File: src/rtl/reg_file_pkg.sv
// Shared definitions for the datapath register file: default geometry,
// the hardwired-zero address and the default data word type.
package reg_file_pkg;

  localparam int DEFAULT_WIDTH = 16;
  localparam int DEFAULT_DEPTH = 16;
  localparam int ZERO_ADDR     = 0;

  typedef logic [DEFAULT_WIDTH-1:0] word_t;

endpackage

File: src/rtl/reg_file_cell.sv
// One register-file entry: WIDTH-bit data register plus a "written since
// reset" flag, synchronous active-low reset taking priority over write.
module reg_file_cell
  import reg_file_pkg::*;
#(
  parameter int WIDTH = DEFAULT_WIDTH
) (
  input  logic             clock,
  input  logic             reset,
  input  logic             write,
  input  logic [WIDTH-1:0] wdata,
  output logic [WIDTH-1:0] data,
  output logic             written
);

  always_ff @(posedge clock) begin
    if (!reset) begin
      data    <= '0;
      written <= 1'b0;
    end else if (write) begin
      data    <= wdata;
      written <= 1'b1;
    end
  end

endmodule

File: src/rtl/reg_file.sv
// DEPTH x WIDTH register file, one write port, two combinational read ports.
// Define REG_FILE_BYPASS_EN to forward same-cycle write data to matching reads.
module reg_file
  import reg_file_pkg::*;
#(
  parameter int WIDTH    = DEFAULT_WIDTH,
  parameter int DEPTH    = DEFAULT_DEPTH,
  parameter int ADDR_W   = $clog2(DEPTH),
  parameter int ZERO_REG = 1
) (
  input  logic              clock,
  input  logic              reset,
  input  logic              write,
  input  logic [ADDR_W-1:0] waddr,
  input  logic [WIDTH-1:0]  wdata,
  input  logic [ADDR_W-1:0] raddr_a,
  input  logic [ADDR_W-1:0] raddr_b,
  output logic [WIDTH-1:0]  rdata_a,
  output logic [WIDTH-1:0]  rdata_b,
  output logic              valid_a,
  output logic              valid_b
);

  // One extra bit so DEPTH itself is representable for the range check.
  localparam logic [ADDR_W:0] DEPTH_W = (ADDR_W+1)'(DEPTH);

  logic [WIDTH-1:0] entry [DEPTH];
  logic [DEPTH-1:0] flag;

  for (genvar i = 0; i < DEPTH; i++) begin : g_entry
    if (ZERO_REG != 0 && i == ZERO_ADDR) begin : g_zero
      assign entry[i] = '0;
      assign flag[i]  = 1'b0;
    end else begin : g_cell
      reg_file_cell #(
        .WIDTH(WIDTH)
      ) u_cell (
        .clock  (clock),
        .reset  (reset),
        .write  (write && (waddr == ADDR_W'(i))),
        .wdata  (wdata),
        .data   (entry[i]),
        .written(flag[i])
      );
    end
  end

  for (genvar p = 0; p < 2; p++) begin : g_read
    logic [ADDR_W-1:0] addr;
    logic [WIDTH-1:0]  data;
    logic              valid;

    assign addr = (p == 0) ? raddr_a : raddr_b;

    // Zero-register and out-of-range rules are resolved before any forwarding.
    always_comb begin
      data  = '0;
      valid = 1'b0;
      if (ZERO_REG != 0 && addr == ADDR_W'(ZERO_ADDR)) begin
        valid = 1'b1;
      end else if ({1'b0, addr} < DEPTH_W) begin
        data  = entry[addr];
        valid = flag[addr];
`ifdef REG_FILE_BYPASS_EN
        if (write && reset && (waddr == addr)) begin
          data  = wdata;
          valid = 1'b1;
        end
`endif
      end
    end
  end

  assign rdata_a = g_read[0].data;
  assign valid_a = g_read[0].valid;
  assign rdata_b = g_read[1].data;
  assign valid_b = g_read[1].valid;

endmodule

File: config.mk
export PLATFORM = ihp-sg13g2
export DESIGN_NAME = reg_file
export DESIGN_NICKNAME = d
export VERILOG_FILES = /design/src/rtl/reg_file_pkg.sv /design/src/rtl/reg_file_cell.sv /design/src/rtl/reg_file.sv
export SDC_FILE = /design/constraint.sdc
export NUM_CORES = 1
export LEC_CHECK = 0
export ABC_AREA = 1
export BUFFER_PORTS_ARGS = -buffer_cell sg13g2_buf_2
export CELL_PAD_IN_SITES_DETAIL_PLACEMENT = 1
export CELL_PAD_IN_SITES_GLOBAL_PLACEMENT = 1
export CORE_ASPECT_RATIO = 0.9
export CORE_MARGIN = 18
export CORE_UTILIZATION = 53
export CTS_BUF_LIST = sg13g2_buf_8 sg13g2_buf_16
export DETAILED_ROUTE_END_ITERATION = 6
export PLACE_DENSITY_LB_ADDON = 0.25
export SETUP_SLACK_MARGIN = 0.4
export SLEW_MARGIN = 10
export SYNTH_ARGS = -nofsm -noshare
export SYNTH_HDL_FRONTEND = slang
export SYNTH_HIERARCHICAL = 1
export SYNTH_SLANG_ARGS = --single-unit
File: constraint.sdc
create_clock -name clock -period 1.8 [get_ports clock]
set_input_delay 0.09 -clock clock [delete_from_list [all_inputs] [get_ports clock]]
set_output_delay 0.09 -clock clock [all_outputs]
set_load 0.01 [all_outputs]
==> results of run 1 <==
timing repair:
item,in CTS,in global routing
endpoints found under the hold margin,0,0
setup buffers,7,7
gates cloned,0,0
resized for setup,42,44
setup endpoints to repair,32,32
pin swaps,9,11
flip-flops by register name, summed over array words and instances, names as in the netlist:
signal	count
g_entry.g_cell.u_cell/data	240
g_entry.g_cell.u_cell/written	15
cell families after synthesis:
| kind of cell | count (synthesis) | synth area share |
|---|---|---|
| and+or+nand+nor | 1708 | 0.389 |
| AOI/OAI and AO/OA | 216 | 0.0540 |
| DFF | 255 | 0.338 |
| other | 15 | 0.00294 |
| buffers and inverters | 828 | 0.216 |
critical path: cells and delay by family:
kind                   cells  cell delay (ps)
buffers and inverters      5              810
and+or+nand+nor            5              620
Yosys cell counts:
master      n
a21oi_1   111
a22oi_1    22
and2_1      4
and3_1      3
buf_1      22
buf_16     45
buf_2      30
buf_4      21
buf_8      48
dfrbpq_1  255
inv_1     639
inv_16     15
inv_2       4
inv_4       3
inv_8       1
nand2_1   920
nand2_2   153
nand2b_1   18
nand3_1   146
nor2_1    146
nor2_2      3
nor2b_1   128
nor2b_2   150
nor3_1     37
o21ai_1    83
tiehi      15
final timing paths:
path | cells after the start | endpoint | start | slack [ps]
worst min register to register | 2 | g_entry[8].g_cell.u_cell/written | g_entry[8].g_cell.u_cell/written | 290
worst max register to register | 3 | g_entry[7].g_cell.u_cell/data[6] | g_entry[7].g_cell.u_cell/data[6] | 1210
worst min-delay path | 5 | g_entry[9].g_cell.u_cell/data[13] | wdata[13] | 70
worst max-delay path | 10 | g_entry[12].g_cell.u_cell/data[10] | waddr[0] | 440
metrics by stage:
| stage | power, mW | hold slack [ps] |
|---|---|---|
| after floorplan | 9.05 | 241 |
| after global placement | 9.44 | 286 |
| after detailed placement | 9.50 | 288 |
| after CTS | 14.7 | 27.7 |
| after global routing | 15.1 | 40.0 |
| final | 14.8 | 72.9 |
layer usage:
layer   vias up  share of wire  global-route usage
Metal5        -         0.0025                   0
Metal4       27          0.061             0.00994
Metal3      799           0.46               0.253
Metal2     8909           0.48               0.354
Metal1     9661              -                   -
power by group:
group          total, mW  switching [mW]  internal (mW)
sequential          7.90          0.0681           7.83
clock               5.21            1.89           3.32
combinational       1.64            1.06          0.579
total               14.8            3.02           11.7
area by class of cell:
cell class,count,area [sq um]
Multi-Input combinational cell,1924,16400
Inverter,662,4080
Sequential cell,255,12500
Clock buffer,41,1860
Fill cell,5418,29400
Tie cell,255,1850
Clock inverter,1,5.44
Timing Repair Buffer,358,3190
==> impl_results.md, run 1 <==
- Power density over the cells: approximately 370 nW/um^2
- Startpoint types: input port
- Most common cell after layout, fill and taps aside: nand2_1
- Yosys top cell by area: dfrbpq_1
- Final core utilization: 0.576
- CTS tree: built
- Setup WS post-layout: 439 ps
- Crit path capture type: flop
- Gr usage total: 0.151
- Metal3 routed WL: 48000 um
- Peak VDD IR: 15.8 mV
- Placed instance count: 3440
- Total global routing overflow: 0
- Slew Limit Fails: 0
- Clk pin slew, worst setup/hold paths: around 20 ps
- Diodes inserted: 0
- Share of cells above drive strength 1: 0.157
- CTS Buf Count: just over 40
- Die width: ~310 um
- YS warnings: 18
- WL Metal4: between 6000 and 7000 um
- Largest net degree at the start of global routing: 9
- Crit-path cells: buf_2 > inv_1 > nand3_1 > nor3_1 > buf_2 > buf_1 > buf_1 > nand2_1 > nand2_1 > nor2b_2
- Max-fanout violation count: 0
- Drt pass-1 iters: 5
- Synth top area share: 0.338
- Tap Cells: 0
- Max-Cap Viols: 0
- CP required: around 2000 ps
- Clk buf depth: 3
- Hold Buf Count CTS: 0
- WL Metal2: ~50000 um
- H-tree depth: 3
- Area Growth Syn to Fin: 7.96%
- Tmin final: between 1000 and 1500 ps
- RD Place Congestion: between 0.5 and 0.6
- Clock root buffer: buf_16
- Final Cell Area: approximately 40000 sq um
- P_leak: 1620 nW
- Post-synthesis sequential area ratio: 0.338
- Rel. slew slack: 0.831
- Routed WL: 104000 um
- Sink Count: about 260
- Synth Register Bits: ~260
- Status: complete, no violations
- Number of global-route vias before repair: 19400
- Hpwl dp: 82500 um
- Hold Crit Class: in -> reg
- Syn_area_per_cell: 12.2 sq um
- Place WS: 155 ps
- Max frequency: around 0.73 GHz
- Drt via density: 5.55
- Clock Latency Late Sink: 270 ps
- Setup TNS: 0 ps
- Yosys cell types: 26
- Post-route clock period utilization: 0.756
- Critical Path Max Stage Delay: ~260 ps
- Post-Syn Area: 37000 sq um
- Vias: just under 20000
- Chip height: about 290 um
- Crit path kind: in -> reg
- Setup violators final: 0
- First-pass GRT wire length: about 150000 um
- Mean routed wirelength per cell: between 20 and 30 um
- Unrepaired setup endpoints after global routing: yes
- Endpoints failing hold: 0
- DRC Markers: 0
- Core Rows: 66
- CP arrival: approximately 1500 ps
- Slowest cell on the critical path: buf_2
- Final Skew: 0 ps
- Ranking of synthesized cells by area: dfrbpq_1, nand2_1, inv_1, buf_16, nor2b_2
- Syn Inst Count: 3022
- Area after DPL: about 38000 sq um
- First-iteration detailed-routing DRC count: 1455
- Starting Density: 0.533
- Initial antenna violation count: 0
- Worst-Margin Slew: approximately 420 ps
- Die Footprint: around 90000 sq um
- I/O Buffers: between 60 and 70
- Nets: between 3000 and 4000
- Core Box Area: 69300 sq um
- Worst-path fanout max: 7
- Post-Layout Cell Count: around 3500
- Final ANT Viol Nets: 0
- Most frequent cells in the layout: nand2_1, inv_1, dfrbpq_1, tiehi, buf_1
- Number of placed I/O pins: 65
No activity file was read; power rests on OpenSTA's default activity.
==> inputs of run 2 (changes only) <==
--- a/config.mk
+++ b/config.mk
@@ -5,13 +5,13 @@
 export SDC_FILE = /design/constraint.sdc
 export NUM_CORES = 1
 export LEC_CHECK = 0
-export ABC_AREA = 1
+export ABC_AREA = 0
 export BUFFER_PORTS_ARGS = -buffer_cell sg13g2_buf_2
 export CELL_PAD_IN_SITES_DETAIL_PLACEMENT = 1
 export CELL_PAD_IN_SITES_GLOBAL_PLACEMENT = 1
 export CORE_ASPECT_RATIO = 0.9
 export CORE_MARGIN = 18
-export CORE_UTILIZATION = 53
+export CORE_UTILIZATION = 48
 export CTS_BUF_LIST = sg13g2_buf_8 sg13g2_buf_16
 export DETAILED_ROUTE_END_ITERATION = 6
 export PLACE_DENSITY_LB_ADDON = 0.25
==> constraint.sdc (replaced) <==
create_clock -name clock -period 1.1 [get_ports clock]
set_input_delay 0.055 -clock clock [delete_from_list [all_inputs] [get_ports clock]]
set_output_delay 0.055 -clock clock [all_outputs]
set_load 0.01 [all_outputs]
==> run 2 against run 1 <==
The run now ends with negative setup slack unresolved. Clock skew unchanged. Global-route usage down 3.8 points. Count of clock-buffer cells in the layout unchanged. Critical path depth down 3. Register-to-register slack worse by 870 ps. Non-clock buffer count up 63. Via count down 38%. Final cell count down 45%. Combinational power up 30%. Critical endpoint is now rdata_a[9].
==> impl_results.md, run 2 <==
- Hpwl dp: 52200 um
- Number of global-route vias before repair: ~13000
- Syn_area_per_cell: approximately 22 sq um
- Clk pin slew, worst setup/hold paths: 30 ps
- Sequential cell area: roughly 13000 sq um
- Startpoint types: flop
- Worst-path fanout max: 2
- Main flop type after synthesis: dfrbpq_1
- Clock root buffer: buf_8
- Area Growth Syn to Fin: 23.6%
- Post-Syn Area: a little under 30000 sq um
- Chip height: 271 um
- Largest net degree at the start of global routing: 9
- Hold Crit Class: in -> reg
- Initial antenna violation count: 0
- Final Skew: 0 ps
- Combinational family with the most area after synthesis: multiplexers
- Syn Inst Count: roughly 1300
- Placed instance count: roughly 1800
- Filler instances: approximately 3500
- Layer with the highest usage: Metal2
- Nets: 1960
- Max-Cap Viols: 0
- Post-synthesis sequential area ratio: 0.425
- Rel. slew slack: 0.900
- Slew Limit Fails: 0
- Yosys cell types: 32
- First-pass GRT wire length: between 100000 and 150000 um
- Gr usage total: 0.114
- Crit path kind: reg -> out
- Setup violators final: 31
- Dominant cell by count in the synthesized netlist: dfrbpq_1
- P_leak: ~1600 nW
- Tmin final: ~1300 ps
- Reg2Reg Depth: 6
- Failing checks: negative setup slack
- Core Rows: 61
- Grt Metal4 use: 0.00484
- Clk buf depth: 3
- Metal2 Track Usage GR: 0.293
- CP arrival: around 1200 ps
- Vias: around 12000
- Xor and xnor area share after synthesis: 0
- Biggest register: g_entry.g_cell.u_cell/data
- Routed WL: 71200 um
- Tap Cells: 0
- Power density over the cells: 623 nW/um^2
- Mean routed wirelength per cell: between 30 and 40 um
- Post-Layout Cell Count: between 1500 and 2000
- Max FFs per register: between 200 and 250
- Setup WS post-layout: -159 ps
- Metal3 Resource Use GR: 0.172
- Multi-input logic area: roughly 14000 sq um
- Worst Hold Path Cells: 3
- Post-route clock period utilization: 1.14
- DRC Markers: 0
- Max frequency: roughly 0.79 GHz
- Status: complete, but fails checks
- Design Power: about 23 mW
- Number of placed I/O pins: 65
- Synth cell count leaders: dfrbpq_1, and2_1, mux2_1, mux2_2, mux4_1
- R2R setup slack: approximately 340 ps
- Final ANT Viol Nets: 0
- Unrepaired setup endpoints after global routing: yes
- Yosys top cell by area: dfrbpq_1
- Die width: around 300 um
- Worst-Margin Slew: 251 ps
- Max-fanout violation count: 0
- Diodes inserted: 0
- YS warnings: 18
- Most frequent cells in the layout: tiehi, and2_1, mux2_1, buf_1, dfrbpq_1
- Area after DPL: ~33000 sq um
- H-tree depth: 3
- Crit path capture type: primary output
- Drt via density: 6.22
- Synth top area share: 0.425
- Top Registers: g_entry.g_cell.u_cell/data (240), g_entry.g_cell.u_cell/written (15)
- Core Box Area: ~60000 sq um
- Hold Buf Count CTS: 0
- Fin Hold WS: 59.0 ps
- Peak VDD IR: 13.4 mV
- Share of cells above drive strength 1: 0.280
- Sink Count: about 260
- CTS tree: built
- Ranking of synthesized cells by area: dfrbpq_1, mux2_1, mux4_1, and2_1, mux2_2
- Clock Latency Late Sink: around 300 ps
- Area fraction in and, or, nand and nor cells after synthesis: 0.122
- Total global routing overflow: 0
- CTS Buf Count: 41
- Drt pass-1 iters: 5
- Endpoints failing hold: 0
- Mux contribution to synthesized area: 0.308
- Final Cell Area: about 36000 sq um
- Most common cell after layout, fill and taps aside: tiehi
- Place WS: -280 ps
- I/O Buffers: 64
- First-iteration detailed-routing DRC count: approximately 600
- Starting Density: 0.490
- Compound-gate portion of the synthesized area: 0.0456
- CP required: ~1000 ps
- Synth Register Bits: 255
- Die Footprint: around 80000 sq um
- RD Place Congestion: approximately 0.49
==> run 2: changes by cell type in the layout (fill, tap and decap cells not counted), sizes merged, moves of 63 or more <==
cell,change
nor2,-116
nand2,-1054
mux4,+86
buf,+63
inv,-629
mux2,+307
nand3,-136
and2,+244
nor2b,-253
a21oi,-91
==> run 2: path summary, 6_finish.rpt <==
| kind | startpoint | endpoint |
|---|---|---|
| worst max-delay path | g_entry[12].g_cell.u_cell/data[9] | rdata_a[9] |
| worst min-delay path | reset | g_entry[14].g_cell.u_cell/data[6] |
| worst max register to register | g_entry[12].g_cell.u_cell/data[12] | g_entry[12].g_cell.u_cell/data[12] |
| worst min register to register | g_entry[14].g_cell.u_cell/written | g_entry[14].g_cell.u_cell/written |
==> run 2: worst max-delay path, stage by stage, from the launching register on <==
cell      delay [ps]
dfrbpq_2         190
mux2_1            90
nor2b_1           40
o21ai_1          100
nand4_1          150
o21ai_1          110
buf_2            140
buf_8             80
==> run 2: power breakdown <==
group	switching, mW	internal [mW]
Combinational	0.994	1.14
Sequential	0.0635	12.7
Clock	2.85	4.83
==> run 2: repair_timing <==
action / CTS / global route
gates resized for setup: 150 / 64
hold endpoints to repair: 0 / 0
endpoints found under the setup margin: 239 / 219
setup buffers: 66 / 21
pin swaps: 61 / 63
==> run 2: stage by stage <==
stage               setup TNS, ps   util
finish                      -1960  0.606
CTS                         -2820  0.597
global placement            -2670  0.543
global route                -5190  0.606
floorplan                       0      -
detailed placement          -4020  0.544
==> run 2: area by class of cell <==
cell class / instances / share of cell area
Clock buffer: 41 / 0.0458
Clock inverter: 1 / 0.000150
Inverter: 33 / 0.00544
Multi-Input combinational cell: 922 / 0.389
Sequential cell: 255 / 0.349
Tie cell: 255 / 0.0509
Timing Repair Buffer: 421 / 0.160
==> run 2: logic make-up (layout without fill, tap and decap cells) <==
family / after synthesis / count (layout)
other: 15 / 255
AND/OR/NAND/NOR: 396 / 396
AO/OA/AOI/OAI: 133 / 133
flip-flops: 255 / 255
multiplexers: 393 / 393
buffers and inverters: 141 / 496
==> run 2: layer usage <==
| layer | wire (um) | share of wire |
|---|---|---|
| Metal4 | 2710 | 0.038 |
| Metal5 | 18 | 0.00025 |
| Metal2 | 38400 | 0.54 |
| Metal3 | 30000 | 0.42 |
